File: config.mk
export PLATFORM = asap7
export DESIGN_NAME = pwm_led_multi_flat
export DESIGN_NICKNAME = d
export VERILOG_FILES = /design/src/rtl/pwm_led_multi_pkg.sv /design/src/rtl/pwm_led_multi_if.sv /design/src/rtl/pwm_led_multi_prescaler.sv /design/src/rtl/pwm_led_multi.sv /design/src/flat_wrapper.sv
export SDC_FILE = /design/constraint.sdc
export NUM_CORES = 1
export LEC_CHECK = 0
export ABC_AREA = 0
export BUFFER_PORTS_ARGS = -buffer_cell BUFx2_ASAP7_75t_R
export CORE_ASPECT_RATIO = 0.8
export CORE_MARGIN = 1
export CORE_UTILIZATION = 55
export CORNER = BC
export CTS_BUF_LIST = BUFx16f_ASAP7_75t_R
export CTS_CLUSTER_SIZE = 30
export DETAILED_ROUTE_END_ITERATION = 8
export PLACE_DENSITY = 0.75
export SLEW_MARGIN = 10
export SYNTH_ARGS = -nofsm -noshare
export SYNTH_HDL_FRONTEND = slang
export SYNTH_SLANG_ARGS = --single-unit
export TNS_END_PERCENT = 100
File: constraint.sdc
# times in ps, capacitances in fF
create_clock -name clk -period 270 [get_ports clk]
set_input_delay 54 -clock clk [delete_from_list [all_inputs] [get_ports clk]]
set_output_delay 54 -clock clk [all_outputs]
set_load 2 [all_outputs]
File: src/rtl/pwm_led_multi_pkg.sv
// Shared types and helpers for the multi-channel LED PWM.
// Mode/direction encodings and the counter ceiling function.
package pwm_led_pkg;

  typedef enum logic {
    PWM_EDGE   = 1'b0,
    PWM_CENTER = 1'b1
  } mode_e;

  typedef enum logic {
    DIR_UP   = 1'b0,
    DIR_DOWN = 1'b1
  } dir_e;

  function automatic int unsigned cnt_max(
    input int unsigned width
  );
    return (32'd1 << width) - 32'd1;
  endfunction

endpackage

File: src/rtl/pwm_led_multi_if.sv
// Duty write port: valid/ready handshake carrying channel and duty.
// The master drives requests, the PWM block is the slave.
interface pwm_led_multi_if #(
  parameter int CHAN_W = 2,
  parameter int DUTY_W = 8
);

  logic              wr_valid;
  logic              wr_ready;
  logic [CHAN_W-1:0] wr_chan;
  logic [DUTY_W-1:0] wr_duty;

  modport master (
    output wr_valid,
    output wr_chan,
    output wr_duty,
    input  wr_ready
  );

  modport slave (
    input  wr_valid,
    input  wr_chan,
    input  wr_duty,
    output wr_ready
  );

endinterface

File: src/rtl/pwm_led_multi_prescaler.sv
// Clock prescaler: ticks once every prescale_div+1 enabled cycles.
// Held at 0 while disabled; wraps at once if above a lowered divider.
module pwm_prescaler #(
  parameter int PRESC_W = 8
) (
  input  logic               clk,
  input  logic               rst,
  input  logic               enable,
  input  logic [PRESC_W-1:0] prescale_div,
  output logic               tick
);

  logic [PRESC_W-1:0] r_cnt;
  logic               w_wrap;

  assign w_wrap = (r_cnt >= prescale_div);
  assign tick   = enable && !rst && w_wrap;

  always_ff @(posedge clk) begin
    if (rst || !enable || w_wrap) begin
      r_cnt <= '0;
    end else begin
      r_cnt <= r_cnt + PRESC_W'(1);
    end
  end

endmodule

File: src/rtl/pwm_led_multi.sv
// N-channel LED PWM: shared prescaler/counter, shadowed duties.
// Optional per-channel triangle fading under PWM_LED_FADE_EN.
module pwm_led_multi
  import pwm_led_pkg::*;
#(
  parameter int N_CH    = 4,
  parameter int CNT_W   = 8,
  parameter int PRESC_W = 8
) (
  input  logic               clk,
  input  logic               rst,
  input  logic               enable,
  input  logic               center_mode,
  input  logic [PRESC_W-1:0] prescale_div,
  pwm_led_multi_if.slave     wr,
`ifdef PWM_LED_FADE_EN
  input  logic [N_CH-1:0]    fade_en,
`endif
  output logic [N_CH-1:0]    pwm_out,
  output logic               period_start
);

  localparam logic [CNT_W-1:0] MAX =
    CNT_W'(cnt_max(CNT_W));
  localparam logic [CNT_W-1:0] ONE = CNT_W'(1);

  logic             w_tick;
  logic             w_wrap;
  logic             w_commit;
  logic             w_wr_en;
  mode_e            r_mode;
  dir_e             r_dir;
  dir_e             w_dir_nxt;
  logic [CNT_W-1:0] r_cnt;
  logic [CNT_W-1:0] w_cnt_nxt;
  logic [CNT_W-1:0] r_shadow [N_CH];
  logic [CNT_W-1:0] r_active [N_CH];
  logic [N_CH-1:0]  r_pwm;
  logic [N_CH-1:0]  w_pwm_nxt;
  logic             r_pstart;
  logic             r_ready;
`ifdef PWM_LED_FADE_EN
  dir_e             r_fdir [N_CH];
`endif

  pwm_prescaler #(
    .PRESC_W(PRESC_W)
  ) u_presc (
    .clk         (clk),
    .rst         (rst),
    .enable      (enable),
    .prescale_div(prescale_div),
    .tick        (w_tick)
  );

  assign wr.wr_ready   = r_ready;
  assign pwm_out       = r_pwm;
  assign period_start  = r_pstart;
  assign w_commit      = !enable || w_wrap;
  assign w_wr_en       = wr.wr_valid && r_ready &&
                         (int'(wr.wr_chan) < N_CH);

  // Wrap = tick on which cnt returns to 0 heading up.
  always_comb begin
    w_cnt_nxt = r_cnt;
    w_dir_nxt = r_dir;
    w_wrap    = 1'b0;
    if (w_tick) begin
      unique case (r_mode)
        PWM_EDGE: begin
          w_cnt_nxt = r_cnt + ONE;
          w_dir_nxt = DIR_UP;
          w_wrap    = (r_cnt == MAX);
        end
        PWM_CENTER: begin
          if (r_dir == DIR_UP) begin
            if (r_cnt == MAX) begin
              w_cnt_nxt = r_cnt - ONE;
              w_dir_nxt = DIR_DOWN;
            end else begin
              w_cnt_nxt = r_cnt + ONE;
            end
          end else begin
            w_cnt_nxt = r_cnt - ONE;
            if (r_cnt == ONE) begin
              w_dir_nxt = DIR_UP;
              w_wrap    = 1'b1;
            end
          end
        end
        default: ;
      endcase
    end
  end

  always_comb begin
    w_pwm_nxt = '0;
    for (int i = 0; i < N_CH; i++) begin
      w_pwm_nxt[i] = enable && (r_cnt < r_active[i]);
    end
  end

  always_ff @(posedge clk) begin
    if (rst) begin
      r_cnt    <= '0;
      r_dir    <= DIR_UP;
      r_mode   <= PWM_EDGE;
      r_pwm    <= '0;
      r_pstart <= 1'b0;
      r_ready  <= 1'b0;
    end else begin
      r_ready <= 1'b1;
      r_pwm   <= w_pwm_nxt;
      if (!enable) begin
        r_cnt    <= '0;
        r_dir    <= DIR_UP;
        r_pstart <= 1'b0;
        r_mode   <= center_mode ? PWM_CENTER : PWM_EDGE;
      end else begin
        r_cnt    <= w_cnt_nxt;
        r_dir    <= w_dir_nxt;
        r_pstart <= w_wrap;
        if (w_wrap) begin
          r_mode <= center_mode ? PWM_CENTER : PWM_EDGE;
        end
      end
    end
  end

  always_ff @(posedge clk) begin
    if (rst) begin
      for (int i = 0; i < N_CH; i++) begin
        r_shadow[i] <= '0;
        r_active[i] <= '0;
`ifdef PWM_LED_FADE_EN
        r_fdir[i]   <= DIR_UP;
`endif
      end
    end else begin
      for (int i = 0; i < N_CH; i++) begin
`ifdef PWM_LED_FADE_EN
        if (fade_en[i]) begin
          if (w_wrap) begin
            if (r_fdir[i] == DIR_UP) begin
              if (r_active[i] == MAX) begin
                r_active[i] <= MAX - ONE;
                r_fdir[i]   <= DIR_DOWN;
              end else begin
                r_active[i] <= r_active[i] + ONE;
              end
            end else begin
              if (r_active[i] == '0) begin
                r_active[i] <= ONE;
                r_fdir[i]   <= DIR_UP;
              end else begin
                r_active[i] <= r_active[i] - ONE;
              end
            end
          end
        end else if (w_commit) begin
          r_active[i] <= r_shadow[i];
        end
`else
        if (w_commit) begin
          r_active[i] <= r_shadow[i];
        end
`endif
      end
      if (w_wr_en) begin
        r_shadow[wr.wr_chan] <= wr.wr_duty;
      end
    end
  end

endmodule

File: src/flat_wrapper.sv
// flat-port wrapper written by rule: the top's interface ports become plain ports
module pwm_led_multi_flat import pwm_led_pkg::*;
#(
  parameter int N_CH    = 4,
  parameter int CNT_W   = 8,
  parameter int PRESC_W = 8
)
  (clk, rst, enable, center_mode, prescale_div, pwm_out, period_start, wr_wr_valid, wr_wr_chan, wr_wr_duty, wr_wr_ready);
  pwm_led_multi_if #(.CHAN_W(2), .DUTY_W((8))) wr_i ();
  input  logic clk;
  input  logic rst;
  input  logic enable;
  input  logic center_mode;
  input  logic [PRESC_W-1:0] prescale_div;
  output logic [N_CH-1:0] pwm_out;
  output logic period_start;
  input wire logic [$bits(wr_i.wr_valid)-1:0] wr_wr_valid;
  input wire logic [$bits(wr_i.wr_chan)-1:0] wr_wr_chan;
  input wire logic [$bits(wr_i.wr_duty)-1:0] wr_wr_duty;
  output wire logic [$bits(wr_i.wr_ready)-1:0] wr_wr_ready;
  assign wr_i.wr_valid = wr_wr_valid;
  assign wr_i.wr_chan = wr_wr_chan;
  assign wr_i.wr_duty = wr_wr_duty;
  assign wr_wr_ready = wr_i.wr_ready;
  pwm_led_multi #(.N_CH(N_CH), .CNT_W(CNT_W), .PRESC_W(PRESC_W)) u_core (.clk(clk), .rst(rst), .enable(enable), .center_mode(center_mode), .prescale_div(prescale_div), .wr(wr_i), .pwm_out(pwm_out), .period_start(period_start));
endmodule
==> results of run 1 <==
## layout make-up
type / count / area, µm² / area share (%)
multi-input combinational: 268 / 29.7 / 44.8
sequential: 88 / 25.7 / 38.6
clock buffer: 10 / 3.21 / 4.83
clock inverter: 6 / 0.496 / 0.746
tap: 68 / 1.98 / 2.99
timing repair buffer: 43 / 3.59 / 5.40
inverter: 40 / 1.76 / 2.66
## metrics by stage
stage	cell area (µm²)	util (%)
finish	66.4	62.3
global route	66.4	62.3
CTS	66.4	62.3
detailed placement	62.7	58.9
global placement	62.7	58.9
floorplan	59.7	-
## power by group through the flow
| stage | Sequential (µW) | Combinational (µW) | Clock (µW) |
|---|---|---|---|
| finish | 522 | 80.4 | 569 |
| CTS | 523 | 80.3 | 570 |
| global placement | 535 | 79.2 | 0 |
| floorplan | 534 | 63.8 | 0 |
| detailed placement | 536 | 80.2 | 0 |
| global route | 522 | 83.8 | 585 |
## tightest hold or removal path, stage by stage
cell,delay (ps)
BUFx2,10
INVx1,6
OAI22x1,6
## synth_stat cells (2+ instances only)
cell      count  area share, %
AOI21x1       4           0.78
BUFx2        16            2.0
OAI22x1      35            8.5
OA222x2       3           0.88
OR2x2        13            1.9
AND2x2       11            1.6
OAI21x1      32            6.2
AO32x1        5           0.98
AO221x1       5            1.2
XNOR2x1       2           0.59
OR3x1        16            2.3
BUFx6f        6            1.5
AND4x1        4           0.68
AND3x1       23            3.4
AO22x1        4           0.88
INVx1        39            2.9
DFFHQNx1     88             43
OR4x1         4           0.68
NOR2x1        6           0.88
MAJx2        10            2.2
XNOR2x2       4            1.1
NAND2x1      10            1.5
AO21x1       25            3.7
BUFx3         5           0.73
OA21x2       33            5.6
OA211x2      10            2.0
OA22x2        3           0.73
## cells by family after synthesis
family,synth area share (%)
AO/OA/AOI/OAI,32.0
XOR/XNOR,1.93
adder cells (fa/ha/maj),2.20
buffers and inverters,7.30
flip-flops,42.9
AND/OR/NAND/NOR,13.6
## flip-flops by register name (all words and copies together) (netlist names)
register              count
u_core.pwm_out            4
u_core.period_start       1
u_core.r_mode             1
u_core.r_shadow          32
u_core.u_presc.r_cnt      8
u_core.r_active          32
u_core.wr.wr_ready        1
u_core.r_dir              1
u_core.r_cnt              8
## worst max path at each step
| stage | startpoint | end | slack (ps) | depth (start not counted) |
|---|---|---|---|---|
| 2_1_floorplan | u_core.u_presc.r_cnt[0]$_SDFF_PP0_ | u_core.r_active[0][0]$_SDFFCE_PN0P_ | 49 | 7 |
| 3_3_place_gp | prescale_div[7] | u_core.r_active[0][3]$_SDFFCE_PN0P_ | 40 | 8 |
| 3_5_place_dp | prescale_div[7] | u_core.r_active[2][0]$_SDFFCE_PN0P_ | 36 | 8 |
| 4_1_cts | u_core.r_cnt[1]$_SDFFE_PP0P_ | u_core.r_active[1][0]$_SDFFCE_PN0P_ | 44 | 7 |
| 5_1_grt | u_core.r_cnt[1]$_SDFFE_PP0P_ | u_core.r_active[1][0]$_SDFFCE_PN0P_ | 33 | 7 |
| 6_report | u_core.r_cnt[1]$_SDFFE_PP0P_ | u_core.r_active[0][0]$_SDFFCE_PN0P_ | 38 | 7 |
## layer usage
layer	vias up	global-route usage, %	share of wire (%)
M5	0	2.62	2.6
M7	-	0	0
M4	39	2.90	8.6
M1	1573	-	-
M3	224	16.3	46
M2	2294	22.9	42
M6	0	0	0
==> impl_metrics.csv, run 1 <==
group,metric,value,unit
run_status,status,"finished clean",
synth,syn_nets,447,
route,dr.first_iter.drc_count,114,
global_route,grt_pass1_vias,3600,
route,antenna_left,0,
route,wl_m2,465,µm
worst_setup_path,cpPeakStageDelay,58,ps
cts,root_buffer,"BUFx16f",
cells_and_area,diodes,0,
floorplanning,die_h,11.3,µm
floorplanning,start_util,56.1,%
sta,holdWs,27.3,ps
route,wl_m3,508,µm
cells_and_area,fin_cells,523,
cells_and_area,final_cell_mix,"DFFHQNx1, INVx1, OAI22x1",
sta,worst_pin_slew,77.0,ps
cells_and_area,drive_gt1_share,32.7,%
cts,ctsHtreeMaxLevel,3,
pwr,p_leak,0.0430,µW
global_route,grt_max_degree,34,
pwr,p_comb_share,6.9,%
pwr,total_power,1170,µW
run,drv_cap,0,
synth,synth_cell_types,35,
synth,seq_area_frac_synth,42.9,%
pwr,power_density,17600,mW/mm²
worst_setup_path,cp_max_fo,11,
pwr,p_sw_share,23.5,%
route,vias,4130,
hold_path,hold_start,"center_mode",
cts,hold_buffers,0,
global_route,grt_overflow,0,
worst_setup_path,cp.required,293,ps
floorplanning,core_region_area,107,µm²
worst_setup_path,path_cells,"AND3x1 -> AND4x1 -> AOI22x1 -> AO21x1 -> OR2x2 -> BUFx6f -> OAI22x1",
worst_setup_path,crit_path_start_kind,"flop",
placement,hpwl,812,µm
sta,setup_viol,0,
cts,cts_resized,0,
worst_setup_path,critPathTopFamily,"simple AND/OR/NAND/NOR gates",
worst_setup_path,criticalPathCategory,"reg2reg",
sta,fin_ws,38.3,ps
worst_setup_path,rr_worst_depth,7,
synth,syn_inst,424,
route,vias_per_cell,7.90,
floorplanning,fp-row-count,34,
sta,setup-tns-final,0,ps
worst_setup_path,rrSetupSlack,38,ps
cts,clk_latency,38,ps
cts,cts_buffers,9,
placement,post-place-ws,36.2,ps
worst_setup_path,worst-path-buf-inv,1,
worst_setup_path,reg2reg_from,"u_core.r_cnt[1]$_SDFFE_PP0P_",
pwr,p_seq_share,44.6,%
route,routedWlPerCell,2.10,µm
route,drc,0,
cts,cts.clk_slew.worst_paths,12,ps
worst_setup_path,worstPathArrival,255,ps
route,drt_pre_antenna_iters,4,
cells_and_area,layout.nets,473,
cells_and_area,synthToLayoutAreaGrowth,11.2,%
sta,hold_viol,0,
sta,final-max-slew-violation-count,0,
cts,cts_tree,"done",
sta,period_minus_slack,232,ps
worst_setup_path,crit_path_top_delay_cell,"DFFHQNx1",
hold_path,min_to,"u_core.r_mode$_SDFFE_PP0P_",
route,wl,1.10,mm
floorplanning,io_pins,29,
floorplanning,die_w,13.7,µm
global_route,grt_pass1_wl,1.74,mm
floorplanning,die_area,155,µm²
synth,ys.warnings.count,1,
sta,fin_skew,3.70,ps
pwr,p_int,895,µW
worst_setup_path,r2r_end,"u_core.r_active[0][0]$_SDFFCE_PN0P_",
cells_and_area,layout_commonest_cell,"DFFHQNx1",
worst_setup_path,critPathCaptureType,"flop",
pwr,pwr-share-clk,48.6,%
synth,netlist_area,59.7,µm²
global_route,track_usage,9.11,%
sta,rsz0062_at_grt,"no",
cts,clkSinkCount,88,
cells_and_area,num-fill-cells,545,
sta,finalCritPeriodShare,85.8,%
synth,yosys_register_bits,88,
route,dr_wl_m4,94,µm
hold_path,hold_path_class,"in2reg",
cts,clockBufferDepth,2,
synth,synth_flop_cell,"DFFHQNx1",
synth,avgSynthCellArea,0.141,µm²
pwr,peakVddDrop,5170,µV
cts,postCtsSetupRepairBufs,0,
synth,synth-async-reset-ratio,0,%
sta,relSlewSlack,75.9,%
pwr,switchingPower,276,µW
placement,routabilityCongestion,0.561,
hold_path,hold_path_depth,3,
placement,dp_cells,507,
sta,fmaxAchievable,4320,MHz
placement,io_buffer_count,28,
No activity file was read; power rests on OpenSTA's default activity.
==> run 2, diff against run 1 <==
==> constraint.sdc (replaced) <==
# times in ps, capacitances in fF
create_clock -name clk -period 260 [get_ports clk]
set_input_delay 52 -clock clk [delete_from_list [all_inputs] [get_ports clk]]
set_output_delay 52 -clock clk [all_outputs]
set_load 2 [all_outputs]
==> run 2 against run 1 <==
Against the previous run: wire length up 3.7%; power up 5.9%; highest routed layer unchanged; sequential power up 4%; first-iteration DRC count down 37%; cell area up 0.31%; combinational power up 3.1%; fmax down 2.5%; die area unchanged; critical path depth unchanged; flip-flop and latch count unchanged.
==> impl_metrics.csv, run 2 (synthesized netlist as in run 1, its figures left out) <==
group,metric,value,unit
floorplanning,die_w,13.7,µm
worst_setup_path,cp_max_fo,18,
global_route,grt_max_degree,21,
sta,period_minus_slack,238,ps
route,drt_pre_antenna_iters,4,
route,routedWlPerCell,2.18,µm
sta,hold_viol,0,
route,wl,1.14,mm
floorplanning,die_h,11.3,µm
worst_setup_path,path_cells,"INVx1 -> AND4x1 -> AOI22x1 -> AO21x1 -> OR2x2 -> BUFx6f -> OAI22x1",
worst_setup_path,worst-path-buf-inv,2,
cts,ctsHtreeMaxLevel,3,
cells_and_area,layout_commonest_cell,"DFFHQNx1",
hold_path,hold_path_class,"in2reg",
floorplanning,io_pins,29,
cts,clockBufferDepth,2,
placement,io_buffer_count,28,
worst_setup_path,cp.required,283,ps
worst_setup_path,worstPathArrival,261,ps
cells_and_area,drive_gt1_share,32.6,%
cts,cts_resized,0,
route,dr.first_iter.drc_count,72,
cts,cts_tree,"done",
cells_and_area,synthToLayoutAreaGrowth,11.5,%
floorplanning,start_util,56.1,%
route,vias_per_cell,7.82,
cells_and_area,multi_input_area,29.7,µm²
worst_setup_path,criticalPathCategory,"reg2reg",
route,drc,0,
worst_setup_path,critPathTopFamily,"flip-flops",
worst_setup_path,cpPeakStageDelay,53,ps
cts,clkSinkCount,88,
placement,hpwl,831,µm
run_status,status,"finished clean",
worst_setup_path,crit_path_top_delay_cell,"DFFHQNx1",
sta,fin_ws,22.3,ps
sta,setup_viol,0,
floorplanning,die_area,155,µm²
pwr,power_density,18600,mW/mm²
placement,post-place-ws,25.2,ps
sta,worst_pin_slew,122,ps
cells_and_area,reg.largest.list,"u_core.r_active (32), u_core.r_shadow (32)",
floorplanning,core_region_area,107,µm²
sta,fin_skew,2.93,ps
floorplanning,fp-row-count,34,
global_route,track_usage,9.61,%
route,dr_wl_m4,103,µm
cts,hold_buffers,0,
cts,postCtsSetupRepairBufs,0,
cells_and_area,layout.nets,472,
cts,clk_latency,37,ps
sta,rsz0062_at_grt,"no",
sta,fmaxAchievable,4210,MHz
cells_and_area,fin_util,62.5,%
cells_and_area,seqCellArea,25.7,µm²
cells_and_area,final_cell_mix,"DFFHQNx1, INVx1, OAI22x1",
route,vias,4083,
cts,root_buffer,"BUFx16f",
sta,setup-tns-final,0,ps
route,wl_m3,547,µm
cts,cts_buffers,9,
pwr,peakVddDrop,7250,µV
sta,finalCritPeriodShare,91.4,%
global_route,grt_pass1_vias,3809,
global_route,grt_pass1_wl,1.86,mm
run,drv_cap,0,
cells_and_area,num-fill-cells,528,
worst_setup_path,critPathCaptureType,"flop",
sta,relSlewSlack,61.9,%
pwr,p_leak,0.0429,µW
global_route,grt_overflow,0,
cts,cts.clk_slew.worst_paths,10,ps
pwr,total_power,1240,µW
sta,final-max-slew-violation-count,0,
cells_and_area,diodes,0,
route,wl_m2,459,µm
route,antenna_left,0,
placement,routabilityCongestion,0.561,
worst_setup_path,crit_path_start_kind,"flop",
run 2: cell types whose count changed in the layout (fill, tap and decap cells not counted), sizes merged:
cell     before  now
INV          46   44
CKINVDC       0    1
run 2: final cells by class:
cell class | count | area share [%]
Multi-Input combinational cell | 268 | 44.6
Sequential cell | 88 | 38.5
Clock buffer | 11 | 5.30
Timing Repair Buffer | 42 | 5.08
Tap cell | 68 | 2.98
Inverter | 40 | 2.65
Clock inverter | 5 | 0.875
run 2: path summary, 6_finish.rpt:
check | start | endpoint | slack, ps | cells after the start
worst min-delay path | center_mode | u_core.r_mode$_SDFFE_PP0P_ | 27 | 3
worst min register to register | u_core.r_shadow[3][1]$_DFFE_PP_ | u_core.r_active[3][1]$_SDFFCE_PN0P_ | 34 | 1
worst max register to register | u_core.r_cnt[0]$_SDFFE_PP0P_ | u_core.r_active[0][5]$_SDFFCE_PN0P_ | 22 | 7
worst max-delay path | u_core.r_cnt[0]$_SDFFE_PP0P_ | u_core.r_active[0][5]$_SDFFCE_PN0P_ | 22 | 7
run 2: power breakdown:
part / switching (µW) / internal (µW)
Sequential: 11.5 / 531
Combinational: 46.4 / 36.4
Clock: 222 / 393
run 2: worst reg2reg max path, stage by stage, from the launching register on:
cell      delay, ps
DFFHQNx1         53
INVx1            34
AND4x1           34
AOI22x1          17
AO21x1           19
OR2x2            20
BUFx6f           20
OAI22x1          27
run 2: routing by layer:
| layer | vias up | track usage, % | share of wire [%] |
|---|---|---|---|
| M1 | 1571 | - | - |
| M3 | 227 | 18.7 | 48 |
| M5 | 0 | 2.09 | 2.5 |
| M4 | 35 | 3.06 | 9.1 |
| M7 | - | 0 | 0 |
| M6 | 0 | 0 | 0 |
| M2 | 2250 | 23.0 | 40 |
run 2: metrics by stage:
step                      cell area (µm²)  cells  hold slack (ps)
after floorplan                      59.7    424             33.9
after detailed placement             62.5    506             34.8
after CTS                            66.6    522             26.5
after global placement               62.5    506             35.3
final                                66.6    522             26.5
after global routing                 66.6    522             27.7
